[src/rtl/dmem_arbiter.sv]
// dmem_arbiter: shares one single-port data RAM between requester A (CPU MEM
// stage) and requester B (DMA/debug). Each access takes IDLE -> ACCESS -> DONE.
// Optional feature macro: DMEM_ARB_RR_EN (round-robin arbitration); when it is
// undefined, A has fixed priority over B.
module dmem_arbiter #(
  parameter int unsigned ADDR_W = 11,
  parameter int unsigned DATA_W = 32
) (
  input  logic              clk,
  input  logic              rst,
  input  logic              a_req,
  input  logic              a_we,
  input  logic [ADDR_W-1:0] a_addr,
  input  logic [DATA_W-1:0] a_wdata,
  output logic              a_ack,
  output logic              a_err,
  output logic [DATA_W-1:0] a_rdata,
  input  logic              b_req,
  input  logic              b_we,
  input  logic [ADDR_W-1:0] b_addr,
  input  logic [DATA_W-1:0] b_wdata,
  output logic              b_ack,
  output logic              b_err,
  output logic [DATA_W-1:0] b_rdata,
  output logic              mem_ce,
  output logic              mem_we,
  output logic [ADDR_W-1:0] mem_addr,
  output logic [DATA_W-1:0] mem_wdata,
  input  logic [DATA_W-1:0] mem_rdata,
  output logic              busy
);

  typedef enum logic [1:0] {IDLE, ACCESS, DONE} state_t;

  state_t              state_q, state_d;
  logic                win_b_q, win_b_d;
  logic                grant_b;
  logic                sel_we;
  logic [ADDR_W-1:0]   sel_addr;
  logic [DATA_W-1:0]   sel_wdata;
  logic                misaligned;
  logic                mem_ce_d, mem_we_d, busy_d;
  logic [ADDR_W-1:0]   mem_addr_d;
  logic [DATA_W-1:0]   mem_wdata_d;
  logic                a_ack_d, a_err_d, b_ack_d, b_err_d;
  logic [DATA_W-1:0]   a_rdata_d, b_rdata_d;
`ifdef DMEM_ARB_RR_EN
  logic                last_grant_b_q, last_grant_b_d;
`endif

  // Arbitration: pick the port to serve if a grant happens this cycle
`ifdef DMEM_ARB_RR_EN
  assign grant_b = b_req & (~a_req | ~last_grant_b_q);
`else
  assign grant_b = b_req & ~a_req;
`endif
  assign sel_we     = grant_b ? b_we    : a_we;
  assign sel_addr   = grant_b ? b_addr  : a_addr;
  assign sel_wdata  = grant_b ? b_wdata : a_wdata;
  assign misaligned = (sel_addr[1:0] != 2'b00);

  // Next state and next values of all registered outputs
  always_comb begin
    state_d     = state_q;
    win_b_d     = win_b_q;
    mem_ce_d    = 1'b0;
    mem_we_d    = 1'b0;
    mem_addr_d  = mem_addr;
    mem_wdata_d = mem_wdata;
    busy_d      = 1'b0;
    a_ack_d     = 1'b0;
    a_err_d     = 1'b0;
    b_ack_d     = 1'b0;
    b_err_d     = 1'b0;
    a_rdata_d   = a_rdata;
    b_rdata_d   = b_rdata;
`ifdef DMEM_ARB_RR_EN
    last_grant_b_d = last_grant_b_q;
`endif
    case (state_q)
      IDLE: begin
        if (a_req || b_req) begin
          win_b_d = grant_b;
          busy_d  = 1'b1;
          if (misaligned) begin
            // No RAM cycle: report the error straight away
            state_d = DONE;
            a_ack_d = ~grant_b;
            a_err_d = ~grant_b;
            b_ack_d = grant_b;
            b_err_d = grant_b;
          end else begin
            state_d     = ACCESS;
            mem_ce_d    = 1'b1;
            mem_we_d    = sel_we;
            mem_addr_d  = sel_addr;
            mem_wdata_d = sel_wdata;
          end
        end
      end
      ACCESS: begin
        state_d = DONE;
        busy_d  = 1'b1;
        a_ack_d = ~win_b_q;
        b_ack_d = win_b_q;
        if (!mem_we) begin
          if (win_b_q) b_rdata_d = mem_rdata;
          else         a_rdata_d = mem_rdata;
        end
      end
      DONE: begin
        state_d = IDLE;
`ifdef DMEM_ARB_RR_EN
        last_grant_b_d = win_b_q;
`endif
      end
      default: state_d = IDLE;
    endcase
  end

  // State and output registers
  always_ff @(posedge clk or posedge rst) begin
    if (rst) begin
      state_q   <= IDLE;
      win_b_q   <= 1'b0;
      mem_ce    <= 1'b0;
      mem_we    <= 1'b0;
      mem_addr  <= '0;
      mem_wdata <= '0;
      busy      <= 1'b0;
      a_ack     <= 1'b0;
      a_err     <= 1'b0;
      b_ack     <= 1'b0;
      b_err     <= 1'b0;
      a_rdata   <= '0;
      b_rdata   <= '0;
`ifdef DMEM_ARB_RR_EN
      last_grant_b_q <= 1'b1;
`endif
    end else begin
      state_q   <= state_d;
      win_b_q   <= win_b_d;
      mem_ce    <= mem_ce_d;
      mem_we    <= mem_we_d;
      mem_addr  <= mem_addr_d;
      mem_wdata <= mem_wdata_d;
      busy      <= busy_d;
      a_ack     <= a_ack_d;
      a_err     <= a_err_d;
      b_ack     <= b_ack_d;
      b_err     <= b_err_d;
      a_rdata   <= a_rdata_d;
      b_rdata   <= b_rdata_d;
`ifdef DMEM_ARB_RR_EN
      last_grant_b_q <= last_grant_b_d;
`endif
    end
  end

endmodule

[config.mk]
export PLATFORM = ihp-sg13g2
export DESIGN_NAME = dmem_arbiter
export DESIGN_NICKNAME = d
export VERILOG_FILES = /design/src/rtl/dmem_arbiter.sv
export SDC_FILE = /design/constraint.sdc
export NUM_CORES = 1
export LEC_CHECK = 0
export ABC_AREA = 1
export BUFFER_PORTS_ARGS = -buffer_cell sg13g2_buf_2
export CAP_MARGIN = 10
export CELL_PAD_IN_SITES_DETAIL_PLACEMENT = 0
export CELL_PAD_IN_SITES_GLOBAL_PLACEMENT = 1
export CORE_UTILIZATION = 38
export CTS_CLUSTER_DIAMETER = 120
export DETAILED_ROUTE_END_ITERATION = 7
export PLACE_DENSITY = 0.88
export SLEW_MARGIN = 20
export SYNTH_ARGS = -nofsm -noshare
export SYNTH_HDL_FRONTEND = slang
export SYNTH_SLANG_ARGS = --single-unit
export TNS_END_PERCENT = 20
[constraint.sdc]
create_clock -name clk -period 2.9 [get_ports clk]
set_clock_uncertainty 0.2 [all_clocks]
set_input_delay 0.145 -clock clk [delete_from_list [all_inputs] [get_ports clk]]
set_output_delay 0.145 -clock clk [all_outputs]
set_load 0.02 [all_outputs]
==> results.toml, run 1 <==
[outcome]
outcome = "finished with violations"
violations = "max-fanout violations"

[synth]
yosysWarningCount = 1
yosysMostFrequentCell = "nand2_1"
ys.flop_type = "dfrbpq_1"
netlist_area_um2 = 10100
yosys.cell_types.count = 20
yosysTopAreaCellShare_pct = 56.7
yosysSeqAreaShare_pct = 56.7
synth_top_cell_by_area = "dfrbpq_1"
syn_inst = 606
syn-num-nets = 730
synth_area_leaders = "dfrbpq_1 57%, nand2_1 11%, nand2_2 8.6%, nand3_1 7.4%, o21ai_1 6.0%"
ys_ff_latch = 117
syn_area_per_cell_um2 = 16.7
synth_top_cells_by_count = "160 x nand2_1, 117 x dfrbpq_1, 83 x nand3_1"

[routing]
wl_per_cell_um = 26.0
drtIter0Drc = 233
num_vias = 5625
drc = 0
antenna_left = 0
via_per_inst = 5.31
wl_um = 27500
drt_pre_antenna_iters = 4

[clock_network]
root_buffer = "buf_8"
cts_num_sinks = 117
cts.htree.levels = 5
post-cts-setup-buffers = 0
clkTransAtPathRegs_ns = 0.02
cts_buffers = 49
ctsResizeCount = 0
clock_latency_ns = 0.36
ctsLongestPathBuffers = 3
cts_tree = "built"

[worst_setup_path]
cp.required_ns = 2.95
timing.critical_path.mode_cell = "buf_1"
path_max_fanout = 8
start_kind = "input pin"
crit_arrival_ns = 2.15
cpLargestDelayFamily = "buffers and inverters"
crit_slowest_cell = "dlygate4sd3_1"
r2r_end = "a_rdata[4]"
crit_buf_inv = 8
reg2reg_from = "state_q[0]"
worstPathCellList = "dlygate4sd3_1, buf_2, inv_2, buf_1, buf_1, buf_1, buf_1, nand3_1, nand2_1, dlygate4sd3_1, nand3_1, nand2_2"
max_stage_delay_ns = 0.39
r2r_setup_slack_ns = 1.28
r2r_cells = 9
cp-end-kind = "flip-flop"
crit_type = "in2reg"

[final_layout]
final_nets = 1175
syn2layout_area_growth_pct = 56.3
antenna_cells = 0
final_cell_area_um2 = 15800
drive_gt1_share_pct = 35.5
fill_cells = 1275

[min_path]
hp-start = "mem_addr[1]"
hold_depth = 1
hold_path.class = "reg2reg"
hold_end = "mem_addr[1]"

[die]
tapCellCount = 0
coreArea_um2 = 25800
floorplan.die.height_um = 198
rows = 42
io_pins = 238
die_area_um2 = 39300
die_w_um = 198
start_util_pct = 39.2

[grt]
grt_use_total_pct = 9.45
grt_pass1_wl_um = 42000
grt_max_degree = 17
antenna_found_initial = 0
grt_overflow = 0
grt_pass1_vias = 5957

[place]
gp_congestion = 0.595
placed_cell_area_um2 = 12200
port_buffers = 237
dp_hpwl_um = 19000

[power]
ir_worst_vdd_v = 0.00531
p_leak_nw = 789
total_power_mw = 7.31
power.density_nw_per_um2 = 462

[sta]
fin_setup_tns_ns = 0
rsz0062_at_grt = "no"
fmax_mhz = 475
drv_fanout = 1
min_period_ns = 2.10
finalHoldViolations = 0
setup_viol = 0
whs_ns = 0.0706
finalCritPeriodShare_pct = 72.5
slew_headroom_pct = 85.7
tightest_slew_ns = 0.358
slew_violations = 0

[flow_run]
drv_cap = 0
-- worst max path at each step --
| stage | startpoint | end | slack, ns | cells after the start |
|---|---|---|---|---|
| detailed placement | b_req | mem_wdata[14] | 1.16 | 9 |
| floorplan | rst | a_ack | 0.34 | 1 |
| CTS | a_req | mem_wdata[2] | 0.96 | 12 |
| finish | a_req | mem_wdata[0] | 0.80 | 12 |
| global route | a_req | mem_wdata[0] | 0.71 | 12 |
| global placement | b_req | mem_wdata[13] | 1.23 | 9 |
-- per-layer routing --
layer	track usage, %	up-vias	routed length [µm]
Metal1	-	2928	-
Metal2	23.1	2584	14200
Metal3	15.3	113	12500
Metal4	0.271	0	797
Metal5	0	-	0
-- worst reg2reg max path, delay by kind of cell, from the launching register on --
kind,cells,stage delay (ns)
AOI/OAI and AO/OA,1,0.11
buffers and inverters,5,0.63
DFF,1,0.19
and+or+nand+nor,3,0.35
-- cell families after synthesis --
| family | synth area share, % |
|---|---|
| AND/OR/NAND/NOR | 28.6 |
| buffers and inverters | 8.48 |
| AO/OA/AOI/OAI | 6.26 |
| flip-flops | 56.7 |
-- repair_timing --
action / CTS / global route
hold buffers: 127 / 0
endpoints found under the setup margin: 0 / 0
hold endpoints to repair: 114 / 0
-- flip-flops by register name, summed over array words and instances (netlist names), 2 cells and up --
register,count
mem_addr,11
a_rdata,32
state_q,2
mem_wdata,32
b_rdata,32
-- metrics by stage --
| stage | util (%) | cells | worst slack (ns) |
|---|---|---|---|
| after CTS | 61.2 | 1060 | 0.956 |
| after global routing | 61.2 | 1060 | 0.711 |
| after global placement | 47.1 | 873 | 1.23 |
| after detailed placement | 47.1 | 873 | 1.16 |
| final | 61.2 | 1060 | 0.796 |
| after floorplan | - | 606 | 0.342 |
-- power by group --
group	total [mW]	internal (mW)	switching [mW]
Combinational	1.70	0.726	0.975
Sequential	3.32	3.08	0.247
Clock	2.29	1.64	0.645
-- cells in the final DEF, fill, tap and decap left out --
master / synthesis / routed
inv_1: 37 / 48
nand3_1: 83 / 83
nand2b_1: 1 / 1
or2_1: 1 / 1
buf_1: 11 / 73
nand2_2: 80 / 80
dfrbpq_1: 117 / 117
a22oi_1: 1 / 1
nand2_1: 160 / 160
nor2_2: 4 / 4
buf_2: 16 / 237
inv_4: 1 / 1
inv_2: 4 / 4
nor2_1: 4 / 4
o21ai_1: 67 / 67
a21oi_2: 1 / 1
buf_16: 4 / 16
buf_8: 4 / 33
dlygate4sd3_1: 0 / 127
nor2b_1: 2 / 2
-- area by class of cell --
class	count	area (µm²)	area share, %
flip-flops and latches	117	5730	36.2
repair buffers	437	4750	30.1
inverters	42	241	1.53
clock inverters	11	59.9	0.379
multi-input cells	404	3530	22.3
clock buffers	49	1500	9.51
Note: power is estimated with default switching activity, not from simulation.
==> run 2, diff against run 1 <==
--- a/config.mk
+++ b/config.mk
@@ -10,10 +10,10 @@
 export CAP_MARGIN = 10
 export CELL_PAD_IN_SITES_DETAIL_PLACEMENT = 0
 export CELL_PAD_IN_SITES_GLOBAL_PLACEMENT = 1
-export CORE_UTILIZATION = 38
+export CORE_UTILIZATION = 35
 export CTS_CLUSTER_DIAMETER = 120
 export DETAILED_ROUTE_END_ITERATION = 7
-export PLACE_DENSITY = 0.88
+export PLACE_DENSITY = 0.85
 export SLEW_MARGIN = 20
 export SYNTH_ARGS = -nofsm -noshare
 export SYNTH_HDL_FRONTEND = slang
==> constraint.sdc (replaced) <==
create_clock -name clk -period 1.9 [get_ports clk]
set_clock_uncertainty 0.2 [all_clocks]
set_input_delay 0.095 -clock clk [delete_from_list [all_inputs] [get_ports clk]]
set_output_delay 0.095 -clock clk [all_outputs]
set_load 0.02 [all_outputs]
==> results.toml, run 2 (same netlist as run 1, synthesis figures left out) <==
[worst_setup_path]
cp-end-kind = "flip-flop"
max_stage_delay_ns = 0.36
crit_slowest_cell = "dlygate4sd3_1"
start_kind = "input pin"
path_max_fanout = 8
crit_type = "in2reg"
crit_arrival_ns = 1.83
worstPathCellList = "dlygate4sd3_1, buf_2, o21ai_1, inv_4, nand2_2, buf_1, nand2_1, nand2_1, dlygate4sd3_1"
cp.required_ns = 1.94

[clock_network]
ctsLongestPathBuffers = 3
post-cts-setup-buffers = 0
root_buffer = "buf_8"
cts_tree = "built"
cts.htree.levels = 5
clkTransAtPathRegs_ns = 0.02
cts_buffers = 49
cts_num_sinks = 117
clock_latency_ns = 0.36

[place]
dp_hpwl_um = 20200
dp.cells = 889
gp_congestion = 0.581
port_buffers = 237
pre_cts_ws_ns = 0.361
placed_cell_area_um2 = 12300

[sta]
drv_fanout = 1
setup_viol = 0
finalCritPeriodShare_pct = 94.0
tightest_slew_ns = 0.343
slew_violations = 0
worst_slack_ns = 0.113
fmax_mhz = 560
min_period_ns = 1.79
rsz0062_at_grt = "no"
whs_ns = 0.0348
slew_headroom_pct = 86.3
finalHoldViolations = 0
fin_setup_tns_ns = 0

[routing]
drc = 0
wl_metal3_um = 12700
via_per_inst = 5.26
num_vias = 5649
wl_metal2_um = 14500
drt_pre_antenna_iters = 4
wl_per_cell_um = 26.0
antenna_left = 0
drtIter0Drc = 261
wl_metal4_um = 693
wl_um = 27900

[die]
io_pins = 238
die_w_um = 205
die_area_um2 = 42000
rows = 44
start_util_pct = 35.9
coreArea_um2 = 28200
floorplan.die.height_um = 205
tapCellCount = 0

[power]
p_leak_nw = 927
total_power_mw = 11.2
ir_worst_vdd_v = 0.0138
power.density_nw_per_um2 = 704

[outcome]
violations = "max-fanout violations"
outcome = "finished with violations"

[final_layout]
antenna_cells = 0
post-route-util_pct = 56.4
stdcell_count = 1073
final_cell_area_um2 = 15900
reg_top3 = "a_rdata (32), b_rdata (32), mem_wdata (32)"
final_common_cell = "buf_2"
final_nets = 1188
fill_cells = 1470
most-common-layout-cells = "246 x buf_2, 160 x nand2_1, 124 x dlygate4sd3_1, 117 x dfrbpq_1, 83 x nand3_1"
drive_gt1_share_pct = 36.0
syn2layout_area_growth_pct = 57.2

[grt]
grt_pass1_vias = 5977
grt_overflow = 0
grt_pass1_wl_um = 42200
antenna_found_initial = 0
grt_use_total_pct = 8.87
grt_max_degree = 17

[flow_run]
drv_cap = 0

[min_path]
hold_path.class = "in2reg"
## run 2: path summary, 6_finish.rpt
check	slack [ns]	endpoint	startpoint	cells past startpoint
min in group asynchronous	0.18	b_rdata[17]	rst	3
max reg2reg	0.17	mem_we	state_q[0]	8
max	0.11	mem_wdata[8]	b_req	9
min	0.03	mem_wdata[31]	b_addr[0]	7
max in group asynchronous	0.76	b_rdata[12]	rst	5
min reg2reg	0.08	b_rdata[20]	b_rdata[20]	2
## run 2: cell type report
class                      count  area, µm²  area share, %
clock buffer                  49       1500           9.46
sequential                   117       5730           36.0
timing repair buffer         450       4840           30.4
clock inverter                11       59.9          0.376
multi-input combinational    404       3530           22.2
inverter                      42        243           1.53
## run 2: what timing repair did
action                                  in CTS  in global routing
hold buffers                               124                  0
gates resized for setup                      0                  5
endpoints found under the setup margin       0                 16
hold endpoints to repair                   123                  0
## run 2: routing by layer
metal	track usage [%]	part of all wire, %	vias to the layer above
Metal1	-	-	2957
Metal2	21.5	52	2571
Metal3	14.4	46	121
Metal4	0.360	2.5	0
Metal5	0	0	-
## run 2: report_power, final
| part | switching, mW | internal [mW] |
|---|---|---|
| logic | 1.50 | 1.12 |
| registers | 0.387 | 4.70 |
| clock network | 0.979 | 2.51 |
| total | 2.87 | 8.32 |
## run 2: worst max-delay path: cells and delay by family
kind | cells | cell delay (ns)
compound gates | 1 | 0.28
simple gates | 3 | 0.24
buf+inv | 5 | 1.20
==> run 3, diff against run 2 <==
==> constraint.sdc (replaced) <==
create_clock -name clk -period 1.5 [get_ports clk]
set_clock_uncertainty 0.2 [all_clocks]
set_input_delay 0.075 -clock clk [delete_from_list [all_inputs] [get_ports clk]]
set_output_delay 0.075 -clock clk [all_outputs]
set_load 0.02 [all_outputs]
==> results.toml, run 3 (same netlist as run 1, synthesis figures left out) <==
[outcome]
outcome = "finished with violations"
violations = "max-fanout violations"

[sta]
tightest_slew_ns = 0.321
finalCritPeriodShare_pct = 92.7
setup_viol = 0
finalHoldViolations = 0
rsz0062_at_grt = "no"
slew_violations = 0
worst_slack_ns = 0.109
fmax_mhz = 719
fin_setup_tns_ns = 0
slew_headroom_pct = 87.2
drv_fanout = 1
min_period_ns = 1.39

[die]
floorplan.die.height_um = 205
tapCellCount = 0
die_area_um2 = 42000
die_w_um = 205
start_util_pct = 35.9
coreArea_um2 = 28200
rows = 44
io_pins = 238

[worst_setup_path]
crit_type = "in2reg"
start_kind = "input pin"
crit_arrival_ns = 1.44
cp.required_ns = 1.54
path_max_fanout = 6
cp-end-kind = "flip-flop"

[final_layout]
multi_input_area_um2 = 3530
fill_cells = 1450
reg_top3 = "a_rdata (32), b_rdata (32), mem_wdata (32)"
final_nets = 1187
final_common_cell = "buf_2"
antenna_cells = 0
drive_gt1_share_pct = 37.5
most-common-layout-cells = "255 x buf_2, 160 x nand2_1, 126 x dlygate4sd3_1, 117 x dfrbpq_1, 83 x nand3_1"
syn2layout_area_growth_pct = 58.1
seqCellArea_um2 = 5730

[clock_network]
cts_num_sinks = 117
clock_latency_ns = 0.37
cts.htree.levels = 5
cts_buffers = 49
clkTransAtPathRegs_ns = 0.02
root_buffer = "buf_8"
ctsLongestPathBuffers = 3
post-cts-setup-buffers = 0
cts_tree = "built"

[routing]
num_vias = 5837
antenna_left = 0
wl_um = 30300
drt_pre_antenna_iters = 4
drc = 0
drtIter0Drc = 306
wl_per_cell_um = 28.2
via_per_inst = 5.44

[power]
ir_worst_vdd_v = 0.0120
p_leak_nw = 927
power.density_nw_per_um2 = 890

[grt]
grt_overflow = 0
grt_use_total_pct = 9.62
grt_pass1_wl_um = 44900
grt_use_metal2_pct = 24.2
antenna_found_initial = 0
grtUsagemetal3_pct = 14.6
grt_use_metal4_pct = 0.763
grt_pass1_vias = 6061
grt_max_degree = 17
grt.busiest_layer = "Metal2"

[min_path]
hold_path.class = "in2reg"

[place]
dp_hpwl_um = 20100
pre_cts_ws_ns = 0.156
gp_congestion = 0.593
port_buffers = 237

[flow_run]
drv_cap = 0
-- run 3: metrics by stage --
step | power (mW) | hold slack [ns] | area [µm²] | util (%) | cells
6_report | 14.2 | 0.0702 | 16000 | 56.8 | 1072
5_1_grt | 14.8 | 0.0558 | 16000 | 56.8 | 1072
4_1_cts | 14.2 | 0.0469 | 16000 | 56.7 | 1072
3_5_place_dp | 9.51 | 0.0597 | 12400 | 43.9 | 886
3_3_place_gp | 9.46 | 0.0613 | 12400 | 43.9 | 886
2_1_floorplan | 8.04 | -0.0281 | 10100 | - | 606
-- run 3: final timing paths --
kind                       slack, ns    startpoint  cells past startpoint           end
max                             0.11         a_req                     10  mem_wdata[5]
min                             0.07          a_we                      4        mem_we
max reg2reg                     0.11    state_q[0]                      7  mem_wdata[5]
min reg2reg                     0.08  mem_wdata[5]                      2  mem_wdata[5]
max in group asynchronous       0.43           rst                      5   mem_addr[6]
min in group asynchronous       0.29           rst                      4   b_rdata[25]
-- run 3: timing repair --
action,CTS,global route
endpoints found under the setup margin,0,3
endpoints found under the hold margin,147,0
resized for setup,0,2
hold buffers,126,0
-- run 3: where the power goes --
part	total [mW]	internal, mW	switching [mW]
sequential	6.46	5.95	0.508
clock	4.46	3.18	1.28
combinational	3.32	1.39	1.93
-- run 3: per-layer routing --
metal | up-vias | part of all wire, % | wire, µm
Metal1 | 2951 | - | -
Metal5 | - | 0 | 0
Metal4 | 0 | 5.0 | 1510
Metal2 | 2670 | 52 | 15700
Metal3 | 216 | 43 | 13100
-- run 3: final cells by class --
cell class | count | share of cell area (%)
flip-flops and latches | 117 | 35.8
repair buffers | 449 | 30.8
multi-input cells | 404 | 22.1
clock buffers | 49 | 9.40
inverters | 42 | 1.54
clock inverters | 11 | 0.374
-- run 3: worst max-delay path: stages --
cell           delay (ns)
dlygate4sd3_1        0.37
buf_2                0.10
inv_2                0.07
nand2_2              0.11
nand2_2              0.05
nand2_2              0.10
nand2_2              0.10
dlygate4sd3_1        0.40
nand2_2              0.05
nand2_2              0.03
